File: src/rtl/vga_timing_gradient_if.sv
// rtl/vga_timing_gradient_if.sv - raster timing and gradient lookup signal bundle
interface vga_timing_gradient_if;
    logic [9:0] hpos;
    logic [9:0] vpos;
    logic       hsync;
    logic       vsync;
    logic       display_on;
    logic [6:0] grad_y;
    logic [1:0] grad_x;
    logic       grad_pixel;

    modport master (
        output hpos, vpos, hsync, vsync, display_on, grad_pixel,
        input  grad_y, grad_x
    );

    modport slave (
        input  hpos, vpos, hsync, vsync, display_on, grad_pixel,
        output grad_y, grad_x
    );
endinterface

File: src/rtl/vga_timing_gradient.sv
// rtl/vga_timing_gradient.sv - VGA raster counters, registered syncs and Bayer dither lookup
module vga_timing_gradient #(
    parameter int H_DISPLAY = 640,
    parameter int H_FRONT   = 16,
    parameter int H_SYNC    = 96,
    parameter int H_BACK    = 48,
    parameter int V_DISPLAY = 480,
    parameter int V_FRONT   = 10,
    parameter int V_SYNC    = 2,
    parameter int V_BACK    = 33
) (
    input  logic                   clk,
    input  logic                   rst_n,
    vga_timing_gradient_if.master  bus
);
    localparam logic [9:0] H_LAST     = 10'(H_DISPLAY + H_FRONT + H_SYNC + H_BACK - 1);
    localparam logic [9:0] V_LAST     = 10'(V_DISPLAY + V_FRONT + V_SYNC + V_BACK - 1);
    localparam logic [9:0] H_SYNC_BEG = 10'(H_DISPLAY + H_FRONT);
    localparam logic [9:0] H_SYNC_END = 10'(H_DISPLAY + H_FRONT + H_SYNC - 1);
    localparam logic [9:0] V_SYNC_BEG = 10'(V_DISPLAY + V_FRONT);
    localparam logic [9:0] V_SYNC_END = 10'(V_DISPLAY + V_FRONT + V_SYNC - 1);
    localparam logic [9:0] H_VIS      = 10'(H_DISPLAY);
    localparam logic [9:0] V_VIS      = 10'(V_DISPLAY);

    logic [9:0] hpos_q;
    logic [9:0] vpos_q;
    logic       hsync_q;
    logic       vsync_q;
    logic       end_of_line;

    assign end_of_line = (hpos_q == H_LAST);

    // Syncs compare the pre-increment counters, so they trail hpos/vpos by one clock.
    always_ff @(posedge clk) begin
        if (!rst_n) begin
            hpos_q  <= '0;
            vpos_q  <= '0;
            hsync_q <= 1'b1;
            vsync_q <= 1'b1;
        end else begin
            hpos_q  <= end_of_line ? '0 : hpos_q + 10'd1;
            if (end_of_line) begin
                vpos_q <= (vpos_q == V_LAST) ? '0 : vpos_q + 10'd1;
            end
            hsync_q <= ~((hpos_q >= H_SYNC_BEG) && (hpos_q <= H_SYNC_END));
            vsync_q <= ~((vpos_q >= V_SYNC_BEG) && (vpos_q <= V_SYNC_END));
        end
    end

    assign bus.hpos       = hpos_q;
    assign bus.vpos       = vpos_q;
    assign bus.hsync      = hsync_q;
    assign bus.vsync      = vsync_q;
    assign bus.display_on = (hpos_q < H_VIS) && (vpos_q < V_VIS);

    logic [3:0] threshold;
    logic [4:0] limit;

    always_comb begin
        threshold = 4'd0;
        case ({bus.grad_y[1:0], bus.grad_x})
            4'h0: threshold = 4'd0;
            4'h1: threshold = 4'd8;
            4'h2: threshold = 4'd2;
            4'h3: threshold = 4'd10;
            4'h4: threshold = 4'd12;
            4'h5: threshold = 4'd4;
            4'h6: threshold = 4'd14;
            4'h7: threshold = 4'd6;
            4'h8: threshold = 4'd3;
            4'h9: threshold = 4'd11;
            4'hA: threshold = 4'd1;
            4'hB: threshold = 4'd9;
            4'hC: threshold = 4'd15;
            4'hD: threshold = 4'd7;
            4'hE: threshold = 4'd13;
            4'hF: threshold = 4'd5;
            default: threshold = 4'd0;
        endcase
    end

    // Level 0 yields limit 16, so every threshold passes and the band is solid.
    assign limit          = 5'd16 - {1'b0, bus.grad_y[6:3]};
    assign bus.grad_pixel = ({1'b0, threshold} < limit);
endmodule

File: src/flat_wrapper.sv
// flat-port wrapper written by rule: the top's interface ports become plain ports
module vga_timing_gradient_flat 
#(
    parameter int H_DISPLAY = 640,
    parameter int H_FRONT   = 16,
    parameter int H_SYNC    = 96,
    parameter int H_BACK    = 48,
    parameter int V_DISPLAY = 480,
    parameter int V_FRONT   = 10,
    parameter int V_SYNC    = 2,
    parameter int V_BACK    = 33
)
  (clk, rst_n, bus_hpos, bus_vpos, bus_hsync, bus_vsync, bus_display_on, bus_grad_pixel, bus_grad_y, bus_grad_x);
  vga_timing_gradient_if bus_i ();
  input  logic clk;
  input  logic rst_n;
  output wire logic [$bits(bus_i.hpos)-1:0] bus_hpos;
  output wire logic [$bits(bus_i.vpos)-1:0] bus_vpos;
  output wire logic [$bits(bus_i.hsync)-1:0] bus_hsync;
  output wire logic [$bits(bus_i.vsync)-1:0] bus_vsync;
  output wire logic [$bits(bus_i.display_on)-1:0] bus_display_on;
  output wire logic [$bits(bus_i.grad_pixel)-1:0] bus_grad_pixel;
  input wire logic [$bits(bus_i.grad_y)-1:0] bus_grad_y;
  input wire logic [$bits(bus_i.grad_x)-1:0] bus_grad_x;
  assign bus_hpos = bus_i.hpos;
  assign bus_vpos = bus_i.vpos;
  assign bus_hsync = bus_i.hsync;
  assign bus_vsync = bus_i.vsync;
  assign bus_display_on = bus_i.display_on;
  assign bus_grad_pixel = bus_i.grad_pixel;
  assign bus_i.grad_y = bus_grad_y;
  assign bus_i.grad_x = bus_grad_x;
  vga_timing_gradient #(.H_DISPLAY(H_DISPLAY), .H_FRONT(H_FRONT), .H_SYNC(H_SYNC), .H_BACK(H_BACK), .V_DISPLAY(V_DISPLAY), .V_FRONT(V_FRONT), .V_SYNC(V_SYNC), .V_BACK(V_BACK)) u_core (.clk(clk), .rst_n(rst_n), .bus(bus_i));
endmodule
File: config.mk
export PLATFORM = ihp-sg13g2
export DESIGN_NAME = vga_timing_gradient_flat
export DESIGN_NICKNAME = d
export VERILOG_FILES = /design/src/rtl/vga_timing_gradient_if.sv /design/src/rtl/vga_timing_gradient.sv /design/src/flat_wrapper.sv
export SDC_FILE = /design/constraint.sdc
export NUM_CORES = 1
export LEC_CHECK = 0
export BUFFER_PORTS_ARGS = -buffer_cell sg13g2_buf_4
export CELL_PAD_IN_SITES_DETAIL_PLACEMENT = 1
export CELL_PAD_IN_SITES_GLOBAL_PLACEMENT = 1
export CORE_UTILIZATION = 45
export CTS_BUF_LIST = sg13g2_buf_4
export CTS_CLUSTER_DIAMETER = 100
export DETAILED_ROUTE_END_ITERATION = 6
export GPL_TIMING_DRIVEN = 0
export PLACE_DENSITY_LB_ADDON = 0.1
export SLEW_MARGIN = 20
export SYNTH_ARGS = -nofsm -noshare
export SYNTH_HDL_FRONTEND = slang
export SYNTH_SLANG_ARGS = --single-unit
File: constraint.sdc
create_clock -name clk -period 3.1 [get_ports clk]
set_input_delay 0.93 -clock clk [delete_from_list [all_inputs] [get_ports clk]]
set_output_delay 0.93 -clock clk [all_outputs]
set_load 0.02 [all_outputs]
==> impl_metrics.json <==
{
  "outcome": "completed",
  "fin_skew_ps": 1.62,
  "cts.sinks": 22,
  "layout_setup_ws_ps": 509,
  "antenna_found_initial": 0,
  "cts_tree": "built",
  "hold_class": "reg2reg",
  "max_slew_margin": 0.908,
  "dr.pass1.iters": 4,
  "cts_root_buffer": "buf_4",
  "rsz0062_at_grt": "no",
  "cap_violations": 0,
  "finalNonFillerCells": 183,
  "cts_max_level": 2,
  "worst_setup_path_start_kind": "input pin",
  "arrival_ps": 1660,
  "start_util": 0.477,
  "first_global_vias": 1034,
  "cp_max_fo": 3,
  "track_usage": 0.0587,
  "core_um2": 4290,
  "hold_violations": 0,
  "power.leakage_nw": 89.9,
  "synth.cell_area_um2": 2040,
  "wl_metal4_um": 59,
  "nFillCells": 290,
  "synth_warnings": 1,
  "diodes": 0,
  "postCtsSetupRepairBufs": 0,
  "path_cells": "buf_4 -> nand2b_1 -> a221oi_1 -> a22oi_1 -> nor2_1 -> o21ai_1 -> buf_4",
  "holdPathStages": 1,
  "setup_violations": 0,
  "metal2_length_mm": 2.26,
  "cts_buffers": 5,
  "drt-initial-drc-count": 66,
  "grt_remaining_overflow": 0,
  "critPathRequiredTime_ps": 2170,
  "ir_drop_uv": 1090,
  "place_congestion": 0.530,
  "worstSkewPairLatency_ps": 190,
  "slowest_delay_ps": 230,
  "period_share": 0.836,
  "cts_hold_buf": 0,
  "holdWs_ps": 335,
  "wirelength_mm": 4.08,
  "die_h_um": 102,
  "top_layer": "Metal4",
  "dp_worst_setup_slack_ps": 511,
  "numPortBuffers": 33,
  "syn_area_per_cell_um2": 17.0,
  "reg2regPathDepth": 6,
  "fin_util": 0.647,
  "path_clk_slew_ps": 40,
  "dp_cells": 176,
  "setup_tns_ps": 0,
  "min_period_ps": 2590,
  "min_from": "u_core.bus.hpos[0]$_SDFF_PP0_",
  "crit_type": "in2out",
  "vias": 958,
  "drc": 0,
  "dr_wl_metal3_mm": 1.76,
  "crit_buf_inv": 2,
  "cts.path.max_buffers": 2,
  "timing.rr.start": "u_core.bus.hpos[0]$_SDFF_PP0_",
  "areaGrowthSynthToFinish_pct": 35.7,
  "drv_fanout": 0,
  "worstSetupEndpointType": "output pin",
  "die_area_um2": 10500,
  "seq_area_frac_synth": 0.528,
  "grt_pass1_wl_mm": 6.75,
  "row_count": 17,
  "wl_per_cell_um": 22.3,
  "ios": 35,
  "ys_seq_elements": 22,
  "cp_slowest_cell": "a221oi_1",
  "crit_family": "compound AO/OA/AOI/OAI gates",
  "drive_gt1_frac": 0.213,
  "dp_hpwl_mm": 3.35,
  "ant_nets": 0,
  "synth_cell_types": 24,
  "slew_violations": 0,
  "netlist_instances": 120,
  "tightest_slew_ps": 230,
  "rr_endpoint": "u_core.bus.vpos[7]$_SDFFE_PN0P_",
  "r2r_setup_slack_ps": 1600,
  "fmax_mhz": 386,
  "crit_top_cell": "buf_4",
  "die_w_um": 102,
  "p_per_area_nw_per_um2": 193,
  "grt_max_degree": 9,
  "vias_per_cell": 5.23,
  "layout.nets": 194,
  "tap_cells": 0,
  "min_to": "u_core.bus.hpos[0]$_SDFF_PP0_",
  "cts-resized-gates": 0
}
-- stage by stage --
stage | area (um^2) | power [mW]
global route | 2770 | 0.557
detailed placement | 2690 | 0.419
global placement | 2670 | 0.417
CTS | 2770 | 0.540
floorplan | 2200 | 0.403
finish | 2770 | 0.536
-- synthesized netlist by cell type (all sizes together) --
library cell   n  area [um^2]
a21oi          4         36.3
a221oi         2         29.0
a22oi          1         10.8
and2           4         36.3
and3           1         12.7
and4           1         14.5
dfrbpq        22         1080
inv            6         32.7
nand2         10         72.6
nand2b         1         9.07
nand3          4         36.3
nand3b         2         25.4
nand4          9         98.0
nor2          20          145
nor2b          2         18.1
nor3           1         9.07
nor4           4         54.4
o21ai          5         45.4
or2            3         27.2
or3            1         12.7
tiehi          1         7.26
xnor2          6         87.1
xor2          10          145
-- flip-flops by register name, summed over array words and instances (netlist names) --
register and count:
u_core.bus.vsync 1, u_core.bus.hpos 10, u_core.bus.vpos 10, u_core.bus.hsync 1
-- cell families (layout without fill, tap and decap cells) --
logic type,count (synthesis),after routing,share of synthesized area
compound gates,12,12,0.0595
xor+xnor,16,16,0.114
buf+inv,6,48,0.0160
flops,22,22,0.528
other cells,1,22,0.00355
simple gates,63,63,0.280
-- metal layers --
| layer | up-vias | GRT usage |
|---|---|---|
| Metal1 | 535 | - |
| Metal4 | 0 | 0 |
| Metal5 | - | 0 |
| Metal2 | 409 | 0.159 |
| Metal3 | 14 | 0.0860 |
-- placed cells by master (no fill, tap or decap), types with 2 or more instances in the layout --
| cell type | n |
|---|---|
| buf_4 | 38 |
| dfrbpq_1 | 22 |
| tiehi | 22 |
| nor2_1 | 20 |
| xor2_1 | 10 |
| nand2_1 | 10 |
| nand4_1 | 9 |
| inv_1 | 8 |
| xnor2_1 | 6 |
| o21ai_1 | 5 |
| and2_1 | 4 |
| a21oi_1 | 4 |
| nand3_1 | 4 |
| or2_1 | 3 |
| nor4_1 | 3 |
| nor2b_1 | 2 |
| a221oi_1 | 2 |
| nand3b_1 | 2 |
| buf_1 | 2 |
-- worst reg2reg max path: stages (launching register included) --
cell and delay, ps:
dfrbpq_1 240, nand4_1 240, nor4_2 230, buf_1 220
nand3_1 190, or3_1 170, a21oi_1 70
-- power by group --
part | internal, mW | total [mW] | switching, mW
Clock | 0.0613 | 0.121 | 0.0600
Combinational | 0.0136 | 0.0287 | 0.0150
Sequential | 0.383 | 0.386 | 0.00264
-- final cells by class --
cell class,instances,area [um^2],area share
flip-flops and latches,22,1080,0.389
multi-input cells,91,925,0.334
repair buffers,35,494,0.178
tie cells,22,160,0.0576
clock buffers,5,72.6,0.0262
inverters,6,32.7,0.0118
clock inverters,2,10.9,0.00393
-- how the worst max path moves through the flow --
stage / cells after the start / slack (ps) / endpoint / startpoint
finish: 7 / 510 / bus_grad_pixel / bus_grad_x[1]
global route: 7 / 470 / bus_grad_pixel / bus_grad_x[1]
CTS: 7 / 510 / bus_grad_pixel / bus_grad_x[1]
detailed placement: 7 / 510 / bus_grad_pixel / bus_grad_x[1]
global placement: 7 / 550 / bus_grad_pixel / bus_grad_x[1]
floorplan: 5 / 680 / bus_grad_pixel / bus_grad_x[1]
No activity file was read; power rests on OpenSTA's default activity.
